**src/rtl/ifu_fetch.sv**
```systemverilog
// Instruction-fetch unit: owns the PC, issues word fetches on a req/gnt/rvalid bus,
// buffers returned words with their PCs and delivers them in order to IF/ID.
module ifu_fetch #(
    parameter logic [31:0] RESET_PC   = 32'h0000_0000,
    parameter int          FIFO_DEPTH = 2
) (
    input  logic        clk,
    input  logic        rst,
    input  logic [2:0]  stall_i,
    input  logic        branch_flag_i,
    input  logic [31:0] branch_addr_i,
    output logic        ibus_req_o,
    output logic [31:0] ibus_addr_o,
    input  logic        ibus_gnt_i,
    input  logic        ibus_rvalid_i,
    input  logic [31:0] ibus_rdata_i,
    output logic        inst_valid_o,
    output logic [31:0] inst_o,
    output logic [31:0] inst_addr_o
);

    localparam int          AW      = $clog2(FIFO_DEPTH);
    localparam int          CW      = AW + 1;
    localparam logic [31:0] NOP     = 32'h0000_0013;
    localparam logic [CW:0] DEPTH_W = (CW + 1)'(FIFO_DEPTH);

    // Bus handshake: a request transfers when ibus_req_o && ibus_gnt_i on a rising edge;
    // until granted, req and addr stay stable (only a flush may withdraw them). Each grant
    // gets exactly one ibus_rvalid_i later, in grant order.

    logic              rst_q;
    logic [31:0]       pc;
    logic [CW-1:0]     outstanding;
    logic [CW-1:0]     drop_cnt;
    logic [CW-1:0]     q_count;
    logic [AW-1:0]     q_rd, q_wr;
    logic [AW-1:0]     a_rd, a_wr;
    logic [31:0]       q_inst [FIFO_DEPTH];
    logic [31:0]       q_pc   [FIFO_DEPTH];
    logic [31:0]       a_pc   [FIFO_DEPTH];

    logic              flush, pop, fire, push, drop_rsp;
    logic [CW:0]       used;
    logic              unused_bits;

    assign flush    = branch_flag_i;
    assign pop      = inst_valid_o && !stall_i[0];
    assign fire     = ibus_req_o && ibus_gnt_i;
    assign drop_rsp = ibus_rvalid_i && (drop_cnt != '0);
    assign push     = ibus_rvalid_i && (drop_cnt == '0);

    // Queue slots already spoken for: buffered words plus in-flight requests.
    assign used        = {1'b0, q_count} + {1'b0, outstanding} - {{CW{1'b0}}, pop};
    assign ibus_req_o  = !rst_q && !flush && (used < DEPTH_W);
    assign ibus_addr_o = pc;

    assign inst_valid_o = (q_count != '0);
    assign inst_o       = inst_valid_o ? q_inst[q_rd] : NOP;
    assign inst_addr_o  = inst_valid_o ? q_pc[q_rd]   : 32'h0;

    assign unused_bits = ^{stall_i[2:1], branch_addr_i[1:0]};

    always_ff @(posedge clk) begin
        if (rst) begin
            rst_q       <= 1'b1;
            pc          <= RESET_PC;
            outstanding <= '0;
            drop_cnt    <= '0;
            q_count     <= '0;
            q_rd        <= '0;
            q_wr        <= '0;
            a_rd        <= '0;
            a_wr        <= '0;
        end else begin
            rst_q       <= 1'b0;
            outstanding <= outstanding + CW'(fire) - CW'(ibus_rvalid_i);
            if (flush) begin
                // Everything still in flight after this edge is stale and must be dropped.
                pc       <= {branch_addr_i[31:2], 2'b00};
                drop_cnt <= outstanding + CW'(fire) - CW'(ibus_rvalid_i);
                q_count  <= '0;
                q_rd     <= '0;
                q_wr     <= '0;
                a_rd     <= '0;
                a_wr     <= '0;
            end else begin
                if (fire) begin
                    pc   <= pc + 32'd4;
                    a_wr <= a_wr + AW'(1);
                end
                if (drop_rsp) begin
                    drop_cnt <= drop_cnt - CW'(1);
                end
                if (push) begin
                    a_rd <= a_rd + AW'(1);
                    q_wr <= q_wr + AW'(1);
                end
                if (pop) begin
                    q_rd <= q_rd + AW'(1);
                end
                q_count <= q_count + CW'(push) - CW'(pop);
            end
        end
    end

    // Payload storage carries no reset; validity comes from the pointers and counts.
    always_ff @(posedge clk) begin
        if (!rst && !flush) begin
            if (fire) begin
                a_pc[a_wr] <= pc;
            end
            if (push) begin
                q_inst[q_wr] <= ibus_rdata_i;
                q_pc[q_wr]   <= a_pc[a_rd];
            end
        end
    end

    rvalid_needs_outstanding: assert property (
        @(posedge clk) disable iff (rst) !(ibus_rvalid_i && (outstanding == '0)));

    req_held_until_gnt: assert property (
        @(posedge clk) disable iff (rst)
        (ibus_req_o && !ibus_gnt_i) |=> ($stable(ibus_addr_o) && (ibus_req_o || branch_flag_i)));

endmodule

```
**config.mk**
```make
export PLATFORM = asap7
export DESIGN_NAME = ifu_fetch
export DESIGN_NICKNAME = d
export VERILOG_FILES = /design/src/rtl/ifu_fetch.sv
export SDC_FILE = /design/constraint.sdc
export NUM_CORES = 1
export LEC_CHECK = 0
export BUFFER_PORTS_ARGS = -buffer_cell BUFx2_ASAP7_75t_R
export CAP_MARGIN = 20
export CORE_MARGIN = 0.5
export CORE_UTILIZATION = 58
export CORNER = BC
export DETAILED_ROUTE_END_ITERATION = 6
export GPL_ROUTABILITY_DRIVEN = 0
export PLACE_DENSITY = 0.82
export SLEW_MARGIN = 40
export SYNTH_ARGS = -nofsm -noshare
export SYNTH_HDL_FRONTEND = slang
export SYNTH_SLANG_ARGS = --single-unit
```
**constraint.sdc**
```tcl
# times in ps, capacitances in fF
create_clock -name clk -period 270 [get_ports clk]
set_clock_uncertainty 10 [all_clocks]
set_input_delay 27 -clock clk [delete_from_list [all_inputs] [get_ports clk]]
set_output_delay 27 -clock clk [all_outputs]
set_load 2 [all_outputs]
```
* Word level (Yosys, flattened, before mapping)
Memory sizes are Yosys's and may differ from the RTL's. A register that Yosys moved wholly into a read port is not among the register bits. Cells that the tools add are included.
Storage, ports and cells: bits in registers 43, RAM bits 192, input bits 72, output and inout bits 98, logic and storage cells 62, memories kept 3
Operators by class: $add $sub $neg 12, magnitude comparators 1, mux-type cells 19, reductions and logical operators 17
Memories:
- a_pc | words 2, bits a word 32, read ports 1, clocked after memory_dff 1, write ports 1, line 40 | logic [31:0] a_pc [FIFO_DEPTH];
- q_inst | words 2, bits a word 32, read ports 1, clocked after memory_dff 1, write ports 1, line 38 | logic [31:0] q_inst [FIFO_DEPTH];
- q_pc | words 2, bits a word 32, read ports 1, clocked after memory_dff 1, write ports 1, line 39 | logic [31:0] q_pc [FIFO_DEPTH];
Operator list (count):
- $mux W32 | 4
- $add A32 B3 Y32 const B | 1
- $mux W1 | 13
- $reduce_bool A2 Y1 | 4
- $logic_and A1 B1 Y1 | 7
- $add A1 B1 Y1 const B | 4
- $add A2 B1 Y2 | 2
- $logic_not A1 Y1 | 4
- $mux W2 | 2
- $sub A2 B1 Y2 | 2
- $add A2 B2 Y3 | 1
- $lt A3 B2 Y1 const B | 1
- $sub A3 B1 Y3 | 1
- $logic_not A2 Y1 | 1
- $reduce_or A2 Y1 | 1
- $sub A2 B1 Y2 const B | 1

* Logic depth before layout (Yosys ltp)
Gate-level depths: netlist of the first run.
depth after elaboration 9, mapped depth 9, gate-level depth less buffers 6

* Least setup slack after synthesis of the first run
No wires, ideal clock.
path kind register -> register, start point register pc[3] (netlist: ibus_addr_o[3]), end point register pc[29] (netlist: ibus_addr_o[29]), library setup time 15.1 ps, arrival 228.2 ps, data required time 244.9 ps, setup slack 16.7 ps, cell stages (with the launch flop) 8, buffers on the path 1, clock period less this slack 253.3 ps, path through DFFHQNx1 OR4x1 BUFx3 OR3x2 OR5x2 OR5x1 OAI21x1 OA21x2
On the way: cells in the longest elaborated chain, start to end 3
RTL lines:
- start, declared | line 32 | logic [31:0] pc;
- start signal, assigned | line 79 | pc <= {branch_addr_i[31:2], 2'b00};
- start signal, assigned | line 88 | pc <= pc + 32'd4;
- $add A32 B3 Y32 | line 88
- $mux W32 | line 87 | if (fire) begin
- $mux W32 | line 77 | if (flush) begin
Every way passes these cells. The select of a mux whose other input is x is not followed. A chain may end at the register's enable or synchronous reset.

* Worst setup path in the final report of the first run
start point register q_count[1], end point output inst_addr_o[11]
On the way: cells in the longest elaborated chain, start to end 2
RTL lines:
- start, declared | line 35 | logic [CW-1:0] q_count;
- start signal, assigned | line 101 | q_count <= q_count + CW'(push) - CW'(pop);
- $reduce_bool A2 Y1 | line 57 | assign inst_valid_o = (q_count != '0);
- $mux W32 | line 59 | assign inst_addr_o = inst_valid_o ? q_pc[q_rd] : 32'h0;
- end, declared | line 19 | output logic [31:0] inst_addr_o
Every way passes these cells.

==> results.txt, run 1 <==
* First-pass GRT wire length: 5230 µm
- Core region area: 264 µm²
- Final TNS setup: 0 ps
- Gate count of the mapped netlist: 1244
* DPL Wire Length: 1880 µm
* Pin count of the biggest net entering global routing: 64
- Die Span X: 17.4 µm
- For this run, the number of Yosys warnings is 1.
* Top Family by Delay on Critical Path: buffers and inverters
- Clock transition time at the flip-flop clock pins of the worst setup and hold paths: 13 ps
- For this run, design rule violations remaining after detail routing come to 0.
* CP Cell Sequence: BUFx3 -> NAND2x2 -> BUFx12f -> OA211x2 -> BUFx3
- The worst-case IR drop observed on VDD is 11.3 mV.
- In this run the tightest slew margin relative to its limit is 66.0%.
- Share of the clock period used by the worst path after layout: 98.7%
* Leakage power of the design: 124 nW
- FMAX: 3750 MHz
- Biggest fanout along the worst timing path: 63
- A synthesized cell averages 0.125 µm².
* Area occupied by multi-input gates: 76.4 µm²
* DR vias/cell: 6.73
* Number of nets in the finished design: 1723
- The count of pins over their slew limit came to 0.
- Final hold slack: 3.18 ps
* CTS tree: built
* WL M4: 381 µm
- Counting the fill cells in the layout gives 1219.
* Layout cell share with drive strength beyond 1: 45.4%
* First drt pass iteration count: 3
* Diodes inserted: 0
- Registers take 66.3 µm².
* PnR worst setup slack: 3.51 ps
* Register bit count reported by yosys: 227
* Number of buffers on the longest clock path: 3
- CP Class: reg -> out
- The number of global-route vias before repair came to 11.1k.
* Tmin final: 266 ps
- Once detail routing completed, the nets flagged for antenna violations numbered 0.
- Setup repair after global routing could not meet its margin everywhere.
- Power spread over the standard cell area amounts to 22300 nW/µm².
* CTS Root Buffer Type: BUFx4_ASAP7_75t_R
- Layout Area Growth over Synthesis: 25.9%
* Synth cell types: 38
- Via Count: 12.0k
* Netlist area before placement: 155 µm²
- Number of input and output port buffers inserted: 161
- Crit path max-delay cell type: OA211x2_ASAP7_75t_R
- CTS H-tree lvls: 1
- Data arrival, critical path: 229 ps
- Worst min path class: in -> reg
- For this design the top-level I/O count stands at 170.
- The first routing iteration left 252 violations.
- Measured along the y axis, the die boundary spans 17.4 µm.
* Worst Path Buf+Inv: 3
- At the pin with the least slew margin, the transition time is 109 ps.
* Clock Sinks: 227
- M3 Wirelength: 1570 µm
- Top cell by count, worst path: BUFx3_ASAP7_75t_R
- At the later pin of the worst-skew pair, clock insertion delay measures 71 ps.
- Dividing the detail-routed wire length by the instance count gives 1.78 µm.
* Initial Utilization: 58.8%
- The share of the Yosys chip area taken by registers is 42.6%.
- Hold violation count in the final report: 0
- Summed over all layers, the global routing overflow is 0.
- Setup violations remaining at the end of the flow were counted as 0.
- Global routing usage summed across all routing layers: 12.7%
- The run finished with clean final reports.
* Startpoint type of the worst setup path: flip-flop
* Dpl ws: 13.4 ps
- For the worst setup path, the data required time is 233 ps.
- On the worst path, the slowest cell contributes a delay of 43 ps.
- Die Footprint: 301 µm²
- FP Rows: 60
* Crit. End Element: output port
* Overall routed net length: 3190 µm
- TritonCTS Buffers: 26
- After detailed routing, the wire length on M2 is 1170 µm.
- Across the run, the number of max-cap violations was 0.
==> layout make-up <==
class,instances,share of cell area [%]
Tap cell,120,1.79
Timing Repair Buffer,474,18.6
Clock buffer,46,3.53
Sequential cell,227,33.9
Clock inverter,1,0.0373
Inverter,134,3.01
Tie cell,4,0.0895
Multi-Input combinational cell,784,39.1
==> cell families (layout without fill, tap and decap cells) <==
kind of cell    after synthesis  in the layout  share of synthesized area (%)
simple gates                405            405                           23.3
compound gates              370            370                           24.7
buf+inv                     232            655                           8.44
flops                       227            227                           42.6
xor+xnor                      9              9                          0.929
other cells                   1              4                         0.0282
==> cells in the mapped netlist, drive strengths merged <==
| library cell | count | area share (%) |
|---|---|---|
| OA31 | 1 | 0.14 |
| AND4 | 6 | 0.39 |
| XOR2 | 1 | 0.10 |
| OA21 | 118 | 7.8 |
| NOR2 | 146 | 8.3 |
| AO32 | 11 | 0.83 |
| AOI22 | 3 | 0.28 |
| AOI21 | 15 | 1.1 |
| TIELO | 1 | 0.028 |
| XNOR2 | 8 | 0.83 |
| AND3 | 19 | 1.1 |
| AO211 | 1 | 0.15 |
| OR3 | 24 | 1.4 |
| OA211 | 65 | 4.9 |
| AND2 | 21 | 1.2 |
| AO22 | 5 | 0.42 |
| AO221 | 4 | 0.38 |
| NOR3 | 1 | 0.10 |
| INV | 134 | 3.8 |
| OR4 | 12 | 0.81 |
| AOI211 | 4 | 0.45 |
| OAI21 | 8 | 0.60 |
| AND5 | 4 | 0.30 |
| DFFHQN | 227 | 43 |
| NAND3 | 1 | 0.10 |
| OR5 | 5 | 0.38 |
| OA33 | 1 | 0.094 |
| BUF | 98 | 4.7 |
| NAND2 | 161 | 9.1 |
| OR2 | 5 | 0.28 |
| AO21 | 134 | 7.5 |
==> stage by stage <==
step                      cell area, µm²  instances  power, mW  utilization (%)
after floorplan                      155       1247       3.02                -
after global placement               168       1468       3.14             63.6
after detailed placement             168       1468       3.16             63.6
after CTS                            195       1788       4.35             73.9
after global routing                 196       1790       4.49             74.0
final                                196       1790       4.37             74.0
==> report_power, final <==
part           switching, mW  leakage, nW  internal [mW]
Sequential             0.265         33.7           1.83
Combinational          0.463         84.0          0.724
Clock                  0.447         5.90          0.639
==> worst register-to-register path, delay by kind of cell (launching register included) <==
family | cells | stage delay [ps]
simple gates | 4 | 164
compound gates | 2 | 21
buf+inv | 1 | 15
flops | 1 | 46
==> placed cells by master (no fill, tap or decap), types with 3 or more instances in the layout <==
| cell type | Yosys | final |
|---|---|---|
| AND2x2_ASAP7_75t_R | 21 | 21 |
| AND3x1_ASAP7_75t_R | 19 | 17 |
| AND4x1_ASAP7_75t_R | 6 | 6 |
| AND5x1_ASAP7_75t_R | 4 | 4 |
| AO21x1_ASAP7_75t_R | 134 | 133 |
| AO221x1_ASAP7_75t_R | 4 | 4 |
| AO22x1_ASAP7_75t_R | 5 | 5 |
| AO32x1_ASAP7_75t_R | 11 | 11 |
| AOI211x1_ASAP7_75t_R | 4 | 4 |
| AOI21x1_ASAP7_75t_R | 15 | 15 |
| AOI22x1_ASAP7_75t_R | 3 | 3 |
| BUFx12_ASAP7_75t_R | 0 | 5 |
| BUFx2_ASAP7_75t_R | 96 | 437 |
| BUFx3_ASAP7_75t_R | 1 | 29 |
| BUFx4_ASAP7_75t_R | 0 | 3 |
| BUFx4f_ASAP7_75t_R | 0 | 5 |
| BUFx6f_ASAP7_75t_R | 1 | 16 |
| BUFx8_ASAP7_75t_R | 0 | 24 |
| DFFHQNx1_ASAP7_75t_R | 227 | 224 |
| INVx1_ASAP7_75t_R | 133 | 133 |
| NAND2x1_ASAP7_75t_R | 161 | 158 |
| NAND2x2_ASAP7_75t_R | 0 | 3 |
| NOR2x1_ASAP7_75t_R | 145 | 145 |
| OA211x2_ASAP7_75t_R | 65 | 65 |
| OA21x2_ASAP7_75t_R | 118 | 118 |
| OAI21x1_ASAP7_75t_R | 8 | 8 |
| OR2x2_ASAP7_75t_R | 5 | 5 |
| OR3x1_ASAP7_75t_R | 23 | 23 |
| OR4x1_ASAP7_75t_R | 10 | 8 |
| OR4x2_ASAP7_75t_R | 2 | 4 |
| OR5x1_ASAP7_75t_R | 4 | 4 |
| TIELOx1_ASAP7_75t_R | 1 | 4 |
| XNOR2x2_ASAP7_75t_R | 8 | 8 |
==> final timing paths <==
path | slack [ps] | end | cells past startpoint | from
worst max-delay path | 4 | inst_addr_o[11] | 5 | q_count[1]
worst min-delay path | 3 | ibus_addr_o[12] | 5 | branch_addr_i[12]
worst max register to register | 5 | ibus_addr_o[28] | 7 | ibus_addr_o[12]
worst min register to register | 35 | a_pc[1][4] | 2 | a_pc[1][4]
==> per-layer routing <==
| layer | global-route usage [%] | vias up | part of all wire, % |
|---|---|---|---|
| M1 | - | 4916 | - |
| M2 | 31.1 | 6257 | 37 |
| M3 | 25.9 | 767 | 49 |
| M4 | 2.86 | 104 | 12 |
| M5 | 2.15 | 0 | 2.2 |
| M6 | 0 | 0 | 0 |
| M7 | 0 | - | 0 |
==> what timing repair did <==
item	CTS	global route
hold buffers	269	0
gates resized for setup	5	5
setup buffers	4	2
pin swaps	2	10
gates cloned	0	0
setup endpoints to repair	51	60
endpoints found under the hold margin	107	0
==> registers in the layout, indices dropped and copies added (netlist names), named ones only <==
register and count:
a_pc 60, a_rd 1, a_wr 1, drop_cnt 2, ibus_addr_o 30, outstanding 2
q_count 2, q_inst 64, q_pc 60, q_rd 1, q_wr 1, rst_q 1
Power figures use the tool's default switching activity.
==> run 2: changes to the inputs <==
--- a/config.mk
+++ b/config.mk
@@ -7,12 +7,15 @@
 export LEC_CHECK = 0
 export BUFFER_PORTS_ARGS = -buffer_cell BUFx2_ASAP7_75t_R
 export CAP_MARGIN = 20
+export CELL_PAD_IN_SITES_DETAIL_PLACEMENT = 1
+export CELL_PAD_IN_SITES_GLOBAL_PLACEMENT = 2
 export CORE_MARGIN = 0.5
-export CORE_UTILIZATION = 58
+export CORE_UTILIZATION = 37
 export CORNER = BC
 export DETAILED_ROUTE_END_ITERATION = 6
 export GPL_ROUTABILITY_DRIVEN = 0
-export PLACE_DENSITY = 0.82
+export PLACE_DENSITY_LB_ADDON = 0.1
+export REMOVE_ABC_BUFFERS = 1
 export SLEW_MARGIN = 40
 export SYNTH_ARGS = -nofsm -noshare
 export SYNTH_HDL_FRONTEND = slang
==> run 2 against run 1 <==
Compared with the run above:
- the run now ends with setup timing unresolved
- cell count rose by 4.7%
- die area rose by 53%
- register-to-register slack gained 7 ps
- setup slack lost 6.5 ps
- worst hold slack gained 1.8 ps
- first-iteration DRC count decreased by 17%
- power increased by 0.73%
- clock power barely moved
- routed wire length is 19% higher
==> results.txt, run 2 (same netlist as run 1, synthesis figures left out) <==
- Unrepaired setup endpoints after global routing: yes
- Die Footprint: 462 µm²
* CP Class: reg -> out
- For the final routed database, the setup TNS stands at -3.63 ps.
* Violated checks: setup timing
- The routed design uses 1810 µm of M3 wire.
- Detailed routing inserted a total of 12.2k vias.
* TritonCTS Buffers: 29
- On the critical path, the stage with the largest delay is an instance of DFFHQNx3_ASAP7_75t_R.
- The library cell used most frequently in the layout, excluding fill and tap cells, is BUFx2_ASAP7_75t_R.
- Design internal power: 3.21 mW
- WL M4: 227 µm
- Setup violations remaining at the end of the flow were counted as 2.
- Global routing consumed, over all layers together, 9.70% of the routing resources.
* DR DRC count: 0
- The floorplan has 75 rows.
- Fraction of power consumed by the clock network: 25.0%
* Number of nets in the finished design: 1775
- Worst Path Buf+Inv: 3
- FMAX: 3660 MHz
- Measured against its own limit, the worst slew margin works out to 69.1%.
- The cell family contributing the most delay on the critical path is buffers and inverters.
* Post-Layout Cell Count: 1874
- Relative contribution of combinational cells to total power: 27.6%
* Most frequent cells in the layout: BUFx2_ASAP7_75t_R, DFFHQNx1_ASAP7_75t_R, NAND2x1_ASAP7_75t_R
* Reg-to-reg critical path endpoint: ibus_addr_o[26]
- Overflow after GRT: 0
- Total power density per cell area: 21700 nW/µm²
- The path class of the tightest hold or removal check is in -> reg.
* Detailed-route wire length per cell: 2.03 µm
- Clock tree synthesis found a total of 227 sinks.
- For the worst flop-to-flop path, the logic depth is 9.
* Overall routed net length: 3800 µm
- The design draws 4.40 mW.
* Initial Utilization: 37.6%
- For hold timing, the worst endpoint is ibus_addr_o[16].
* Hold violation count in the final report: 0
- Share of the clock period used by the worst path after layout: 101%
* First drt pass iteration count: 4
- The core region is 413 µm².
- CTS placed an instance of BUFx4_ASAP7_75t_R at the clock tree root.
* Clock network latency to the later pin of the worst-skew pair: 75 ps
- Final design utilization: 49.0%
- CTS tree: built
- Number of global-route vias before repair: 11.7k
- Number of buffers on the longest clock path: 3
- More flip-flops sit in one register than any other, and that register is q_inst.
* PnR worst setup slack: -3.02 ps
* First-pass GRT wire length: 5840 µm
- Buffers placed on the I/O ports in this run total 161.
- Leakage power of the design: 132 nW
- Crit. End Element: output port
* Tightest Pin Transition: 98.9 ps
- For this run, the slowest stage of the critical path takes 49 ps.
* Final instance area: 202 µm²
* Switch share: 27.1%
- Net switching power of the design: 1.19 mW
- DPL Wire Length: 2340 µm
* Data arrival, critical path: 236 ps
- In this run the vertical extent of the chip is 21.5 µm.
- Startpoint type of the worst setup path: flip-flop
- The flow ran to the end, but the final reports show violations.
* Proportion of power drawn by flip-flops and latches: 47.5%
* Pin count of the biggest net entering global routing: 43
- Fin. max-slew vios: 0
* Dpl cell area: 170 µm²
* Register-to-Register Setup Slack: 11 ps
- In this run the remaining antenna-violating nets after routing total 0.
- The startpoint identified for the worst register-to-register timing path is q_count[0].
- Die Span X: 21.5 µm
- Placed insts: 1511
- After layout, the minimum clock period comes to 273 ps.
* CP Cell Sequence: BUFx6f -> BUFx12f -> OA211x2 -> BUFx3
* Biggest fanout along the worst timing path: 39
- Data required, critical path: 233 ps
- After clock tree synthesis, the clock-pin slew on the worst setup and hold paths is 12 ps.
- Diodes inserted: 0
* IR Drop Worst-Case VDD: 6.77 mV
* Max-capacitance violation count: 0
- Number of ports placed on the die boundary: 170
- CTS H-tree lvls: 1
- DR vias/cell: 6.49
* Max reg flops: 64
* Min-Delay Startpoint: branch_addr_i[16]
* Cell depth of the worst min-delay path: 7
* Number of DRC violations after detailed-routing iteration 0: 210
- The area growth from synthesis to layout is 30.3%.
- Largest registers ranked by flip-flop count: q_inst x64, a_pc x60, q_pc x60
- The post-route netlist has 47.3% of its cells at a drive strength greater than 1.
- Length of routed wiring on M2: 1650 µm
## run 2: cell count changes in the layout (fill, tap and decap cells not counted)
cell / change
BUFx3_ASAP7_75t_R: +45
BUFx12f_ASAP7_75t_R: +4
INVx1_ASAP7_75t_R: -1
BUFx4f_ASAP7_75t_R: +2
DFFHQNx2_ASAP7_75t_R: +1
BUFx6f_ASAP7_75t_R: +8
DFFHQNx1_ASAP7_75t_R: -1
INVx2_ASAP7_75t_R: +1
BUFx12_ASAP7_75t_R: -3
BUFx16f_ASAP7_75t_R: +1
BUFx2_ASAP7_75t_R: -5
BUFx8_ASAP7_75t_R: +2
## run 2: area by class of cell
| cell class | instances | area, µm² |
|---|---|---|
| Multi-Input combinational cell | 784 | 76.4 |
| Timing Repair Buffer | 523 | 42.2 |
| Tie cell | 4 | 0.175 |
| Fill cell | 2941 | 211 |
| Tap cell | 150 | 4.37 |
| Sequential cell | 227 | 66.3 |
| Clock inverter | 1 | 0.0729 |
| Inverter | 134 | 5.89 |
| Clock buffer | 51 | 7.00 |
## run 2: power by group through the flow
| stage | combinational [mW] | clock [mW] | sequential [mW] |
|---|---|---|---|
| after floorplan | 0.904 | 0 | 2.12 |
| after global placement | 1.03 | 0 | 2.13 |
| after detailed placement | 1.04 | 0 | 2.13 |
| after CTS | 1.19 | 1.12 | 2.09 |
| after global routing | 1.28 | 1.16 | 2.11 |
| final | 1.21 | 1.10 | 2.09 |
## run 2: layer usage
layer / up-vias / track usage [%] / share of wire [%]
M3: 424 / 20.1 / 48
M5: 0 / 1.76 / 2.8
M1: 5022 / - / -
M7: - / 0 / 0
M6: 0 / 0 / 0
M2: 6597 / 23.1 / 44
M4: 121 / 2.16 / 6.0
## run 2: what timing repair did
action / CTS / global route
cloned: 1 / 4
setup buffers: 9 / 7
pin swaps: 3 / 8
hold buffers: 281 / 10
hold endpoints to repair: 110 / 11
resized for setup: 13 / 56
setup endpoints to repair: 61 / 56
## run 2: worst register-to-register path, stage by stage, from the launching register on
cell and delay (ps):
DFFHQNx2_ASAP7_75t_R 52, AOI21x1_ASAP7_75t_R 21, NAND2x2_ASAP7_75t_R 12, AO21x2_ASAP7_75t_R 21
BUFx3_ASAP7_75t_R 19, NAND2x1_ASAP7_75t_R 42, AO32x1_ASAP7_75t_R 32, BUFx2_ASAP7_75t_R 14
AO211x2_ASAP7_75t_R 15, BUFx2_ASAP7_75t_R 13
## run 2: worst max-delay path by stage
stage          depth (start not counted)         endpoint           start  slack [ps]
4_1_cts                                6  inst_addr_o[23]       flip-flop          -2
3_5_place_dp                           6  ibus_addr_o[29]  ibus_addr_o[8]          18
2_1_floorplan                          4     q_inst[1][0]     drop_cnt[1]        -188
5_1_grt                                5       inst_o[30]       flip-flop         -12
6_report                               4       inst_o[30]       flip-flop          -3
3_3_place_gp                           6  ibus_addr_o[29]  ibus_addr_o[8]          18
## run 2: per-stage QoR
step | worst slack, ps | hold WS, ps
2_1_floorplan | -188 | 7.80
5_1_grt | -12.0 | 0.0215
6_report | -3.02 | 5.03
3_5_place_dp | 17.8 | 33.4
3_3_place_gp | 18.1 | 33.4
4_1_cts | -1.51 | 0.00240
==> run 3: changes to the inputs <==
--- a/config.mk
+++ b/config.mk
@@ -10,12 +10,12 @@
 export CELL_PAD_IN_SITES_DETAIL_PLACEMENT = 1
 export CELL_PAD_IN_SITES_GLOBAL_PLACEMENT = 2
 export CORE_MARGIN = 0.5
-export CORE_UTILIZATION = 37
+export CORE_UTILIZATION = 38
 export CORNER = BC
+export CTS_BUF_LIST = BUFx8_ASAP7_75t_R
 export DETAILED_ROUTE_END_ITERATION = 6
 export GPL_ROUTABILITY_DRIVEN = 0
 export PLACE_DENSITY_LB_ADDON = 0.1
-export REMOVE_ABC_BUFFERS = 1
 export SLEW_MARGIN = 40
 export SYNTH_ARGS = -nofsm -noshare
 export SYNTH_HDL_FRONTEND = slang
==> run 3 against run 2 <==
Compared with the run above:
- the flow still finishes with violations (setup timing)
- critical path depth rose by 1
- fmax rose by 0.23%
- sequential power barely moved
- worst hold slack got worse by 0.81 ps
- clock-buffer cell count decreased by 19
- clock power is 9% lower
- register-to-register slack better by 7 ps
- non-clock buffer count down 101
- power shrank 3.2%
- first-iteration DRC count is 5.2% higher
- core utilization is 1.2 points lower
- highest routed layer unchanged
==> results.txt, run 3 (same netlist as run 1, synthesis figures left out) <==
* Die Span X: 21.2 µm
- The number of antenna diodes in the final layout is 0.
* CTS tree: built
- The register with the most flip-flops in the layout has 64 of them.
- Number of nets in the finished design: 1673
- Biggest fanout along the worst timing path: 63
- Startpoint of the most critical register-to-register path: ibus_addr_o[19]
* Layout Area Growth over Synthesis: 23.9%
- The worst register-to-register path has a setup slack of 18 ps.
- Final hold slack: 4.22 ps
* Clock Sinks: 227
- The detailed router put a total of 1530 µm of wire on M2.
* Hold violation count in the final report: 0
- Pin count of the biggest net entering global routing: 64
- Reg-to-reg critical path endpoint: ibus_addr_o[29]
- The die covers 450 µm².
- The largest registers in the layout are q_inst x64, a_pc x60, q_pc x60.
* CP Class: reg -> out
- Setup slack on the critical path of the routed design comes to -2.40 ps.
* First drt pass iteration count: 4
- Switch share: 27.5%
- Headroom to the max-slew limit came out at 70.5%.
- The internal power of the cells totals 3.09 mW.
- Antenna-violating nets left: 0
- Top cell by count, worst path: BUFx3_ASAP7_75t_R
- Startpoint type of the worst setup path: flip-flop
* Leakage power of the design: 122 nW
- The min-delay analysis places its worst path in the category in -> reg.
- Fin. max-slew vios: 0
* Min-Delay Startpoint: branch_addr_i[3]
- Chip height: 21.2 µm
- Leaving out fill and tap cells, the most frequent cells in the layout are BUFx2_ASAP7_75t_R, DFFHQNx1_ASAP7_75t_R, NAND2x1_ASAP7_75t_R.
* DR DRC count: 0
* Register with the highest flop count: q_inst
- In the final layout, the share of cells above drive strength 1 is 43.1%.
* Data arrival, critical path: 235 ps
- Input and output buffers added on the ports amount to 161.
- FMAX: 3670 MHz
- Post-Layout Cell Count: 1764
- The finished cells cover 192 µm².
- Largest stage delay on the critical path: 48 ps
- The initial utilization of the core area, before any placement, comes to 38.6%.
* Overflow after GRT: 0
- STA classifies the critical path endpoint as an output port.
* TritonCTS Buffers: 28
- Number of global-route vias before repair: 11.3k
- The critical path ends at inst_o[27].
- After detailed routing, the total wire length is 3450 µm.
- STA puts the critical path data required time at 233 ps.
- Placed insts: 1503
* Total of fill cells in the finished design: 2815
- The floorplan has 74 rows.
* DPL Wire Length: 2260 µm
* Via Count: 11.7k
- In the global route stage, overall resource usage came out at 9.23%.
- The root buffer cell chosen for the clock tree is BUFx8_ASAP7_75t_R.
* Net switching power of the design: 1.17 mW
- Crit path max-delay cell type: DFFHQNx2_ASAP7_75t_R
* Relative contribution of combinational cells to total power: 27.5%
* Origin of the worst setup path: q_count[0]
- No sink is reached through more buffers than the 3 on the longest clock path.
* Number of DRC violations after detailed-routing iteration 0: 221
- Total power density per cell area: 22100 nW/µm²
* First-pass GRT wire length: 5540 µm
* Number of ports placed on the die boundary: 170
* IR Drop Worst-Case VDD: 5.74 mV
- In this run the number of H-tree levels came out at 1.
* Clock transition time at the flip-flop clock pins of the worst setup and hold paths: 11 ps
- Outcome: finished, violations left
- Clock network latency to the later pin of the worst-skew pair: 63 ps
- The worst path uses 101% of the clock period.
* Proportion of power drawn by flip-flops and latches: 49.0%
* Fraction of power consumed by the clock network: 23.5%
- Leaving out fill and tap cells, the most frequent cell in the layout is BUFx2_ASAP7_75t_R.
- The tool flagged a number of max-cap violations equal to 0.
* M3 Wirelength: 1600 µm
- Setup violations remaining at the end of the flow were counted as 8.
- The number of cells on the worst reg-to-reg path is 6.
- Wire segments on M4 add up to 231 µm in the final route.
* DR vias/cell: 6.62
* Tmin final: 272 ps
* Core region area: 402 µm²
* Tightest Pin Transition: 94.3 ps
- CP Cell Sequence: BUFx3 -> NAND2x2 -> BUFx16f -> OA211x2 -> BUFx3
- Dpl cell area: 169 µm²
* Detailed-route wire length per cell: 1.95 µm
* Violated checks: setup timing
## run 3: cell count changes in the layout (fill, tap and decap cells not counted), sizes merged
cell	previous run	this run
BUF	574	454
INV	135	147
## run 3: worst min path at each step
stage	cells past startpoint	slack, ps	end
3_3_place_gp	3	33	ibus_addr_o[14]
4_1_cts	4	0.2	ibus_addr_o[3]
5_1_grt	4	0.8	ibus_addr_o[3]
6_report	4	4	ibus_addr_o[3]
2_1_floorplan	0	8	rst_q
3_5_place_dp	3	33	ibus_addr_o[14]
## run 3: worst max-delay path, delay by kind of cell, from the launching register on
kind / cells / cell delay (ps)
buf+inv: 3 / 50
simple gates: 1 / 7
compound gates: 1 / 46
flops: 1 / 48
## run 3: repair_timing
action	in CTS	in global routing
hold endpoints to repair	102	0
hold buffers	204	0
gates resized for setup	5	12
setup buffers	5	7
pin swaps	2	11
endpoints found under the setup margin	42	60
## run 3: metrics by stage
step / setup TNS (ps) / power (mW) / setup WS [ps] / util, %
after floorplan: 0 / 3.02 / 16.7 / -
after global placement: 0 / 3.16 / 15.1 / 42.1
after detailed placement: 0 / 3.17 / 15.6 / 42.1
after CTS: -1.75 / 4.28 / -1.75 / 47.5
after global routing: -0.633 / 4.41 / -0.631 / 47.8
final: -6.65 / 4.26 / -2.40 / 47.8
## run 3: layout make-up
| type | instances | area (µm²) | area share (%) |
|---|---|---|---|
| Tap cell | 148 | 4.32 | 2.24 |
| Sequential cell | 227 | 66.3 | 34.4 |
| Multi-Input combinational cell | 784 | 76.6 | 39.8 |
| Clock inverter | 13 | 0.612 | 0.318 |
| Timing Repair Buffer | 422 | 32.9 | 17.1 |
| Tie cell | 4 | 0.175 | 0.0910 |
| Clock buffer | 32 | 5.60 | 2.91 |
| Inverter | 134 | 5.89 | 3.06 |
## run 3: metal layers
| metal | track usage [%] | part of all wire, % | vias up |
|---|---|---|---|
| M7 | 0 | 0 | - |
| M6 | 0 | 0 | 0 |
| M5 | 1.90 | 2.5 | 0 |
| M4 | 2.25 | 6.7 | 109 |
| M3 | 18.4 | 46 | 421 |
| M2 | 22.5 | 44 | 6336 |
| M1 | - | - | 4812 |
## run 3: power groups by stage
stage          clock network (mW)  registers [mW]  logic (mW)
5_1_grt                      1.06            2.11        1.23
3_3_place_gp                    0            2.13        1.03
2_1_floorplan                   0            2.11       0.912
4_1_cts                      1.02            2.09        1.16
3_5_place_dp                    0            2.13        1.04
6_report                     1.00            2.09        1.17
